--- src/rtl/block_serial_skip_subtractor.sv ---
// Block-serial subtractor: one BLOCK_WIDTH slice per cycle, LSB slice first.
// Each slice ripples its borrow internally. A skip mux passes the borrow straight through when A and B are equal across the slice.
//
// state     | meaning
// ----------+-------------------------------------------------
// ST_IDLE   | ready_o high, waiting for valid_i
// ST_COMPUTE| processing slice cnt_q, borrow chained via bin_q
// ST_DONE   | valid_o pulse, result/borrow/overflow final
module block_serial_skip_subtractor #(
   parameter int DATA_WIDTH  = 32,
   parameter int BLOCK_WIDTH = 4
) (
   input  logic                  clk_i,
   input  logic                  rst_i,
   input  logic [DATA_WIDTH-1:0] operand_A_i,
   input  logic [DATA_WIDTH-1:0] operand_B_i,
   input  logic                  borrow_i,
   input  logic                  valid_i,
   output logic                  ready_o,
   output logic [DATA_WIDTH-1:0] result_o,
   output logic                  borrow_o,
   output logic                  overflow_o,
   output logic                  valid_o
);

   localparam int N_BLOCKS = DATA_WIDTH / BLOCK_WIDTH;
   localparam int CNT_W    = (N_BLOCKS > 1) ? $clog2(N_BLOCKS) : 1;
   localparam logic [CNT_W-1:0] LAST_BLK = CNT_W'(N_BLOCKS - 1);

   typedef enum logic [1:0] {ST_IDLE, ST_COMPUTE, ST_DONE} state_t;

   state_t                 state_q, state_d;
   logic [DATA_WIDTH-1:0]  a_q, a_d, b_q, b_d;
   logic                   bin_q, bin_d;
   logic [CNT_W-1:0]       cnt_q, cnt_d;
   logic [DATA_WIDTH-1:0]  result_q, result_d;
   logic                   borrow_q, borrow_d;
   logic                   overflow_q, overflow_d;

   logic [BLOCK_WIDTH-1:0] a_blk, b_blk, d_blk;
   logic                   rip_b, blk_bout, blk_eq;
   int                     blk_base;

   always_ff @(posedge clk_i or posedge rst_i) begin
      if (rst_i) begin
         state_q    <= ST_IDLE;
         a_q        <= '0;
         b_q        <= '0;
         bin_q      <= 1'b0;
         cnt_q      <= '0;
         result_q   <= '0;
         borrow_q   <= 1'b0;
         overflow_q <= 1'b0;
      end else begin
         state_q    <= state_d;
         a_q        <= a_d;
         b_q        <= b_d;
         bin_q      <= bin_d;
         cnt_q      <= cnt_d;
         result_q   <= result_d;
         borrow_q   <= borrow_d;
         overflow_q <= overflow_d;
      end
   end

   // Slice datapath: ripple borrow, then skip mux on an all-equal slice.
   always_comb begin
      blk_base = int'(cnt_q) * BLOCK_WIDTH;
      a_blk    = BLOCK_WIDTH'(a_q >> blk_base);
      b_blk    = BLOCK_WIDTH'(b_q >> blk_base);
      d_blk    = '0;
      rip_b    = bin_q;
      for (int i = 0; i < BLOCK_WIDTH; i++) begin
         d_blk[i] = a_blk[i] ^ b_blk[i] ^ rip_b;
         rip_b    = (~a_blk[i] & b_blk[i]) | (~(a_blk[i] ^ b_blk[i]) & rip_b);
      end
      blk_eq   = &(~(a_blk ^ b_blk));
      blk_bout = blk_eq ? bin_q : rip_b;
   end

   always_comb begin
      state_d    = state_q;
      a_d        = a_q;
      b_d        = b_q;
      bin_d      = bin_q;
      cnt_d      = cnt_q;
      result_d   = result_q;
      borrow_d   = borrow_q;
      overflow_d = overflow_q;
      case (state_q)
         ST_IDLE: begin
            if (valid_i) begin
               a_d     = operand_A_i;
               b_d     = operand_B_i;
               bin_d   = borrow_i;
               cnt_d   = '0;
               state_d = ST_COMPUTE;
            end
         end
         ST_COMPUTE: begin
            result_d[blk_base +: BLOCK_WIDTH] = d_blk;
            bin_d = blk_bout;
            cnt_d = cnt_q + 1'b1;
            if (cnt_q == LAST_BLK) begin
               cnt_d      = '0;
               borrow_d   = blk_bout;
               overflow_d = (a_q[DATA_WIDTH-1] != b_q[DATA_WIDTH-1]) &
                            (result_d[DATA_WIDTH-1] != a_q[DATA_WIDTH-1]);
               state_d    = ST_DONE;
            end
         end
         ST_DONE: state_d = ST_IDLE;
         default: state_d = ST_IDLE;
      endcase
   end

   assign ready_o    = (state_q == ST_IDLE);
   assign valid_o    = (state_q == ST_DONE);
   assign result_o   = result_q;
   assign borrow_o   = borrow_q;
   assign overflow_o = overflow_q;

endmodule
--- config.mk ---
export PLATFORM = asap7
export DESIGN_NAME = block_serial_skip_subtractor
export DESIGN_NICKNAME = d
export VERILOG_FILES = /design/src/rtl/block_serial_skip_subtractor.sv
export SDC_FILE = /design/constraint.sdc
export NUM_CORES = 1
export LEC_CHECK = 0
export BUFFER_PORTS_ARGS = -buffer_cell BUFx4_ASAP7_75t_R
export CELL_PAD_IN_SITES_DETAIL_PLACEMENT = 0
export CELL_PAD_IN_SITES_GLOBAL_PLACEMENT = 2
export CORE_MARGIN = 2
export CORE_UTILIZATION = 38
export CORNER = TC
export DETAILED_ROUTE_END_ITERATION = 6
export GPL_TIMING_DRIVEN = 0
export PLACE_DENSITY = 0.78
export SYNTH_ARGS = -nofsm -noshare
export SYNTH_HDL_FRONTEND = slang
export SYNTH_SLANG_ARGS = --single-unit
--- constraint.sdc ---
# times in ps, capacitances in fF
create_clock -name clk_i -period 585 [get_ports clk_i]
set_input_delay 117 -clock clk_i [delete_from_list [all_inputs] [get_ports clk_i]]
set_output_delay 117 -clock clk_i [all_outputs]
set_load 2 [all_outputs]
=== After elaboration in Yosys (flattened, before gate mapping) ===
Index checks and enable logic that the tools add are counted.

* Add/sub/neg operators: 2
* Equality and inequality tests: 7
* Shift operators: 4
* Muxes and demuxes: 10
* Bitwise gates (word level): 31
* Reductions and logical operators: 7

{| class="wikitable"
|+ Operators with widths
! operator !! number
|-
| $shr A32 B5 Y4 || 2
|-
| $neg A5 Y33 || 1
|-
| $shift A4 B33 Y32 const A || 1
|-
| $shiftx A4 B33 Y32 || 1
|-
| $bwmux W32 || 1
|-
| $and A1 B1 Y1 || 9
|-
| $not A1 Y1 || 8
|-
| $reduce_and A2 Y1 || 4
|-
| $xor A1 B1 Y1 || 8
|-
| $mux W3 || 2
|-
| $pmux W3 S2 || 1
|-
| $mux W2 || 2
|-
| $ne A2 B2 Y1 const B || 2
|-
| $not A4 Y4 || 1
|-
| $or A1 B1 Y1 || 4
|-
| $pmux W2 S2 || 1
|-
| $reduce_and A4 Y1 || 1
|-
| $xor A4 B4 Y4 || 1
|-
| $add A3 B1 Y3 const B || 1
|-
| $eq A3 B3 Y1 const B || 1
|-
| $eq A2 B1 Y1 const B || 1
|-
| $eq A2 B2 Y1 const B || 1
|-
| $logic_not A2 Y1 || 1
|-
| $mux W1 || 2
|-
| other kinds (3) || 4
|}

* Register bits after elaboration: 104
* Word-level logic and storage cells: 69

=== Logic depth before layout (Yosys ltp) ===
Gate-level depths: netlist (run 1).

* Depth after elaboration: 14
* Depth in mapped cells: 17
* Mapped depth without buffers: 15

=== Least setup slack after synthesis (run 1) ===
Ideal clock, no wire load.

* Path type: register -> register
* From: reg cnt_q[1]
* To: reg overflow_q, in the netlist overflow_o
* Library setup time: 18.8 ps
* Data arrival time: 531.9 ps
* Required time: 566.2 ps
* Setup slack: 34.3 ps
* Stages on the path, launching flop included: 17
* Path buffers: 2
* Period minus slack after synthesis: 550.7 ps
* Cell sequence: DFFASRHQNx1 -> BUFx2 -> BUFx2 -> NAND2x1 -> OA22x2 -> AO32x1 -> FAx1 -> INVx1 -> FAx1 -> INVx1 -> FAx1 -> INVx1 -> FAx1 -> INVx1 -> OA211x2 -> AO21x1 -> OA22x2

* Cells in the longest elaborated chain, start to end: 14
* Elaborated cells between the ends (all ways): 33
* Classes of those cells: 1 x add/sub; 2 x eq/ne; 4 x shift; 1 x mux; 24 x bitwise; 1 x reduce/logical

{| class="wikitable"
|+ Ends and longest elaborated chain
! what !! line !! text
|-
| start, declared || 35 || <nowiki>logic [CNT_W-1:0] cnt_q, cnt_d;</nowiki>
|-
| start signal, assigned || 59 || <nowiki>cnt_q <= cnt_d;</nowiki>
|-
| $shr A32 B5 Y4 (on tied branches) || 69, 70 ||
|-
| $xor A1 B1 Y1 || 74, 75 ||
|-
| $not A1 Y1 || 75 || <nowiki>rip_b = (~a_blk[i] & b_blk[i]) | (~(a_blk[i] ^ b_blk[i]) & rip_b);</nowiki>
|-
| $and A1 B1 Y1 || 75 ||
|-
| $or A1 B1 Y1 || 75 ||
|-
| $and A1 B1 Y1 || 75 ||
|-
| $or A1 B1 Y1 || 75 ||
|-
| $and A1 B1 Y1 || 75 ||
|-
| $or A1 B1 Y1 || 75 ||
|-
| $xor A1 B1 Y1 || 74 || <nowiki>d_blk[i] = a_blk[i] ^ b_blk[i] ^ rip_b;</nowiki>
|-
| $shiftx A4 B33 Y32 || 101 || <nowiki>result_d[blk_base +: BLOCK_WIDTH] = d_blk;</nowiki>
|-
| $bwmux W32 || 101 ||
|-
| $ne A1 B1 Y1 || 108 || <nowiki>(result_d[DATA_WIDTH-1] != a_q[DATA_WIDTH-1]);</nowiki>
|-
| $and A1 B1 Y1 || 107 || <nowiki>overflow_d = (a_q[DATA_WIDTH-1] != b_q[DATA_WIDTH-1]) &</nowiki>
|-
| end signal, assigned || 62 || <nowiki>overflow_q <= overflow_d;</nowiki>
|-
| end, declared || 38 || <nowiki>logic overflow_q, overflow_d;</nowiki>
|}

Several ways; a longest one is shown, not always the timed one.
A chain may end at the register's enable or synchronous reset.

=== Worst setup path in the final report (run 1) ===
Ends and elaborated chain as after synthesis.

==> results of run 1 <==
[area by class of cell]
type | instances | area share, %
buffer | 34 | 2.806
clock buffer | 12 | 1.282
clock inverter | 4 | 0.3621
inverter | 59 | 2.746
multi-input combinational | 307 | 32.17
sequential | 104 | 40.80
tap | 102 | 3.078
tie | 104 | 4.707
timing repair buffer | 108 | 12.05
[worst reg2reg max path, stage by stage, from the launching register on]
cell and delay, ps:
DFFASRHQNx1 66, BUFx2 38, BUFx3 39, NAND2x1 33, OA22x2 35, AO32x1 37
FAx1 26, INVx1 17, FAx1 23, INVx1 19, FAx1 25, INVx1 19
FAx1 42, BUFx3 25, INVx2 20, OA211x2 33, AO21x1 18, OA22x2 22
[through the flow]
step | TNS [ps] | util (%)
2_1_floorplan | 0 | -
3_3_place_gp | -79.35 | 48.54
3_5_place_dp | -77.95 | 49.01
4_1_cts | 0 | 49.93
5_1_grt | 0 | 49.98
6_report | 0 | 49.98
[registers in the layout (all words and copies together) (netlist names)]
register    cells
bin_q           1
overflow_o      1
state_q         2
b_q            32
borrow_o        1
cnt_q           3
result_o       32
a_q            32
[Yosys cell counts, types with 2 or more instances]
cell / n / area share (%)
OA22x2: 4 / 0.77
AO32x1: 3 / 0.46
OA211x2: 12 / 1.8
AND5x2: 2 / 0.77
OR4x1: 3 / 0.40
AND3x1: 2 / 0.23
AO211x2: 2 / 0.62
OR2x2: 7 / 0.81
NAND2x1: 85 / 9.8
OAI22x1: 5 / 0.96
OAI21x1: 4 / 0.62
NOR2x1: 16 / 1.8
AO21x1: 37 / 4.3
INVx1: 58 / 3.3
OR3x1: 5 / 0.58
BUFx6f: 3 / 0.58
AND2x2: 17 / 2.0
FAx1: 4 / 1.1
AOI21x1: 3 / 0.46
OA222x2: 3 / 0.69
BUFx2: 31 / 3.0
OR5x1: 3 / 0.46
OA21x2: 87 / 12
AOI211x1: 2 / 0.46
DFFASRHQNx1: 104 / 52
[worst max path at each step]
stage                     slack [ps]           end      from
after CTS                          3  result_o[26]  cnt_q[1]
after detailed placement         -49    overflow_o  cnt_q[1]
after floorplan                   34    overflow_o  cnt_q[1]
after global routing               7    overflow_o  cnt_q[1]
final                             33    overflow_o  cnt_q[1]
after global placement           -49    overflow_o  cnt_q[1]
[routing by layer]
metal  GRT usage, %  share of wire, %
M2            14.75                39
M3            13.89                49
M4            2.815               8.2
M5            1.688               3.4
M6                0                 0
M7                0                 0
[cell families after synthesis]
logic type,count (synthesis),synth area share (%)
other,1,0.05766
buffers and inverters,93,6.996
AO/OA/AOI/OAI,163,23.04
adder cells (fa/ha/maj),4,1.076
AND/OR/NAND/NOR,140,16.86
flip-flops,104,51.97
[power breakdown]
group | leakage [nW] | switching (W) | internal (W)
clock network | 1.86 | 0.0000704 | 0.0000404
logic | 45.1 | 0.000391 | 0.000392
registers | 19.3 | 0.0000710 | 0.000365
total | 66.2 | 0.000532 | 0.000797
[what timing repair did]
item,4_1_cts,5_1_grt
pin swaps,1,1
hold buffers,0,0
resized for setup,1,1
setup buffers,2,1
setup endpoints to repair,6,9
==> impl_metrics.tcl, run 1 <==
set metrics [dict create \
    ys_seq_area_share_pct 51.97 \
    grt_pass1_wl_um 2803 \
    synth_ff_type "DFFASRHQNx1" \
    root_buffer "BUFx4" \
    p_leak_nw 66.25 \
    synth.cell_area_um2 75.86 \
    dpl.cell_count 815 \
    route.layer.m2.wl_um 701 \
    gr-usage-all-layers_pct 6.793 \
    arrival_ps 603 \
    htree_levels 3 \
    grt_pass1_vias 4974 \
    drt_iter0_drc 131 \
    synthArstFlopShare_pct 100.0 \
    final_cells 834 \
    status "finished, final reports clean" \
    globalplace.congestion 0.5621 \
    slowest_delay_ps 66 \
    ant_nets 0 \
    regArea_um2 39.42 \
    vias_per_cell 6.252 \
    area_delta_synth_final_pct 27.39 \
    crit_family "buffers and inverters" \
    layout_commonest_cell "BUFx4" \
    regToRegSetupSlack_ps 33 \
    multi_input_area_um2 31.08 \
    pwr_density_cell_mw_per_mm2 13760 \
    hp-class "flop to flop" \
    slew_headroom_pct 26.52 \
    period_share_pct 94.42 \
    io_buffers 103 \
    routedWlPerCell_um 2.162 \
    reg2reg_from "cnt_q[1]" \
    end_kind "flop" \
    timing_hold_violations_final 0 \
    crit_fanout 10 \
    yosysWarningCount 1 \
    dpl-instance-area_um2 94.76 \
    min_period_ps 552.3 \
    syn_inst 505 \
    nFillCells 1076 \
    cts_tree "done" \
    dp_slack_ps -48.67 \
    nets 799 \
    rsz0062_at_grt "false" \
    cpMostUsedCell "FAx1" \
    cts.clk_slew.worst_paths_ps 29 \
    core_um2 193.3 \
    final_area_um2 96.64 \
    hold_depth 1 \
    r2r_end "overflow_o" \
    hold_start "bin_q" \
    layout_setup_ws_ps 32.66 \
    fin_hold_ws_ps 56.70 \
    worstSkewPairLatency_ps 68 \
    cp.depth 17 \
    grt_overflow 0 \
    diodes 0 \
    cts.sinks 104 \
    avgSynthCellArea_um2 0.1502 \
    drive_gt1_share_pct 40.44 \
    synth-seq-cells 104 \
    synth_cell_types 28 \
    worst_pin_slew_ps 235.1 \
    finalSetupViolations 0 \
    totalWireLength_um 1803 \
    peakVddDrop_mv 4.922 \
    die_w_um 18.13 \
    worstPathRequired_ps 635 \
    maxSlewViolCount 0 \
    cts-buffers-inserted 9 \
    clk_path_buf_depth 2 \
    initial_utilization_pct 39.24 \
    maxCapViolCount 0 \
    dr_wl_m4_um 148 \
    reg2reg_depth 17 \
    rows 51 \
    path_cells "BUFx2 -> BUFx3 -> NAND2x1 -> OA22x2 -> AO32x1 -> FAx1 -> INVx1 -> FAx1 -> INVx1 -> FAx1 -> INVx1 -> FAx1 -> BUFx3 -> INVx2 -> OA211x2 -> AO21x1 -> OA22x2" \
    route.detailed.drc 0 \
    final_cell_mix "BUFx4 (112), DFFASRHQNx1 (104), TIEHIx1 (104)" \
    firstDrtPassIters 3 \
    num_vias 5214 \
    clock_skew_ps 5.519 \
    fp.dieH_um 18.13 \
    dieArea_um2 328.7 \
    slowest_stage "DFFASRHQNx1" \
    route.m3.wl_um 892 \
    grt_max_degree 45 \
    fmax_mhz 1810 \
    io_pins 104 \
    dpl.hpwl_um 1389 \
    finalPower_w 0.001329 \
    hold_path_end "bin_q" \
    path_buf_inv 7 \
    crit_type "flop to flop" \
    startpoint_type "flop" \
]
(Power assumes the default switching activity.)
==> inputs of run 2 (changes only) <==
--- a/config.mk
+++ b/config.mk
@@ -13,7 +13,7 @@
 export CORNER = TC
 export DETAILED_ROUTE_END_ITERATION = 6
 export GPL_TIMING_DRIVEN = 0
-export PLACE_DENSITY = 0.78
+export PLACE_DENSITY_LB_ADDON = 0.1
 export SYNTH_ARGS = -nofsm -noshare
 export SYNTH_HDL_FRONTEND = slang
 export SYNTH_SLANG_ARGS = --single-unit
==> constraint.sdc (replaced) <==
# times in ps, capacitances in fF
create_clock -name clk_i -period 535 [get_ports clk_i]
set_input_delay 107 -clock clk_i [delete_from_list [all_inputs] [get_ports clk_i]]
set_output_delay 107 -clock clk_i [all_outputs]
set_load 2 [all_outputs]
==> run 2 against run 1 <==
Worst hold slack lost 3.6 ps. Fmax increased by 6.6%. Non-clock buffer count increased by 10. Worst setup slack worse by 16 ps. Critical path depth grew 1. Sequential cell count unchanged. Global-route usage is essentially flat. Critical endpoint unchanged.
==> impl_metrics.tcl, run 2 (synthesis gave the netlist of run 1 again) <==
set metrics [dict create \
    routedWlPerCell_um 2.178 \
    fp.dieH_um 18.13 \
    dpl-instance-area_um2 94.93 \
    clk_path_buf_depth 2 \
    route.detailed.drc 0 \
    gr-usage-all-layers_pct 6.831 \
    cts.sinks 104 \
    grt_overflow 0 \
    grt_pass1_vias 5006 \
    core_um2 193.3 \
    p_sw_w 0.0006065 \
    grt_max_degree 46 \
    cts-buffers-inserted 9 \
    worst_pin_slew_ps 236.4 \
    finalPower_w 0.001517 \
    rsz0062_at_grt "false" \
    peakVddDrop_mv 4.474 \
    cts_tree "done" \
    firstDrtPassIters 3 \
    root_buffer "BUFx4" \
    die_w_um 18.13 \
    timing_hold_violations_final 0 \
    crit_type "flop to flop" \
    initial_utilization_pct 39.24 \
    worstPathRequired_ps 586 \
    startpoint_type "flop" \
    grt_pass1_wl_um 2806 \
    worstSkewPairLatency_ps 68 \
    r2r_end "overflow_o" \
    regArea_um2 39.42 \
    maxCapViolCount 0 \
    drt_iter0_drc 112 \
    drive_gt1_share_pct 41.64 \
    ant_nets 0 \
    nets 809 \
    clkPwrFrac_pct 8.5 \
    power_frac_seq_pct 31.4 \
    dieArea_um2 328.7 \
    pwr_density_cell_mw_per_mm2 15410 \
    final_area_um2 98.43 \
    end_kind "flop" \
    clock_skew_ps 5.231 \
    slew_headroom_pct 26.14 \
    pwr-share-comb_pct 60.1 \
    dpl.hpwl_um 1386 \
    io_pins 104 \
    diodes 0 \
    status "finished, final reports clean" \
    arrival_ps 569 \
    num_vias 5346 \
    crit_fanout 10 \
    totalWireLength_um 1838 \
    final_cell_mix "BUFx4 (112), DFFASRHQNx1 (104), TIEHIx1 (104)" \
    area_delta_synth_final_pct 29.75 \
    maxSlewViolCount 0 \
    vias_per_cell 6.334 \
    regToRegSetupSlack_ps 17 \
    rows 51 \
    hp-class "input port to asynchronous set/reset pin" \
    swShare_pct 39.99 \
    multi_input_area_um2 31.20 \
    io_buffers 103 \
    nFillCells 1060 \
    p_leak_nw 68.52 \
    layout_commonest_cell "BUFx4" \
    fmax_mhz 1931 \
    period_share_pct 96.81 \
    globalplace.congestion 0.5549 \
    reg2reg_from "cnt_q[1]" \
    cts.clk_slew.worst_paths_ps 30 \
    finish.utilization_pct 50.91 \
    internal-power_w 0.0009102 \
    min_period_ps 518.0 \
    htree_levels 3 \
    reg2reg_depth 18 \
    finalSetupViolations 0 \
]
[run 2: worst max path at each step]
| stage | startpoint | end | slack (ps) |
|---|---|---|---|
| finish | cnt_q[1] | overflow_o | 17 |
| detailed placement | cnt_q[0] | overflow_o | -103 |
| global route | cnt_q[1] | result_o[17] | 1 |
| global placement | cnt_q[0] | overflow_o | -101 |
| floorplan | cnt_q[0] | overflow_o | 0.2 |
| CTS | cnt_q[1] | overflow_o | -1 |
[run 2: area by class of cell]
| cell class | instances | area share [%] |
|---|---|---|
| Clock buffer | 11 | 1.289 |
| Tap cell | 102 | 3.022 |
| Sequential cell | 104 | 40.05 |
| Clock inverter | 5 | 0.6962 |
| Timing Repair Buffer | 118 | 12.71 |
| Multi-Input combinational cell | 307 | 31.70 |
| Buffer | 34 | 3.140 |
| Inverter | 59 | 2.770 |
| Tie cell | 104 | 4.622 |
[run 2: worst max-delay path, cell delays in order (launching register included)]
cell	delay, ps
DFFASRHQNx1	83
BUFx6f	33
BUFx12f	21
AND2x2	23
AO211x2	22
OA211x2	37
AOI21x1	20
FAx1	20
INVx1	17
FAx1	18
INVx1	18
FAx1	19
INVx1	19
FAx1	45
BUFx3	28
INVx5	8
OA211x2	24
AO21x1	18
OA22x2	22
[run 2: power groups by stage]
stage	sequential [W]	combinational (W)	clock [W]
after global placement	0.000486	0.000811	0
after detailed placement	0.000484	0.000820	0
after CTS	0.000477	0.000874	0.000131
final	0.000477	0.000912	0.000128
after floorplan	0.000474	0.000645	0
after global routing	0.000484	0.000955	0.000138
[run 2: what timing repair did]
action / in CTS / in global routing
pin swaps: 3 / 4
endpoints found under the setup margin: 14 / 4
hold buffers: 0 / 0
cloned: 0 / 1
resized for setup: 5 / 8
setup buffers: 3 / 9
[run 2: through the flow]
step                      cells  setup slack [ps]  setup TNS (ps)  hold slack [ps]
after floorplan             608            0.1906               0            55.18
after global placement      813            -100.8          -546.4            57.15
after detailed placement    815            -103.2          -572.5            57.51
after CTS                   834            -1.160          -1.160            51.45
after global routing        844             1.084               0            49.34
final                       844             17.05               0            53.06
[run 2: layer usage]
metal	routed length, µm	global-route usage (%)
M2	723	15.55
M3	858	13.26
M4	183	2.767
M5	71	1.910
M7	0	0
M6	0	0
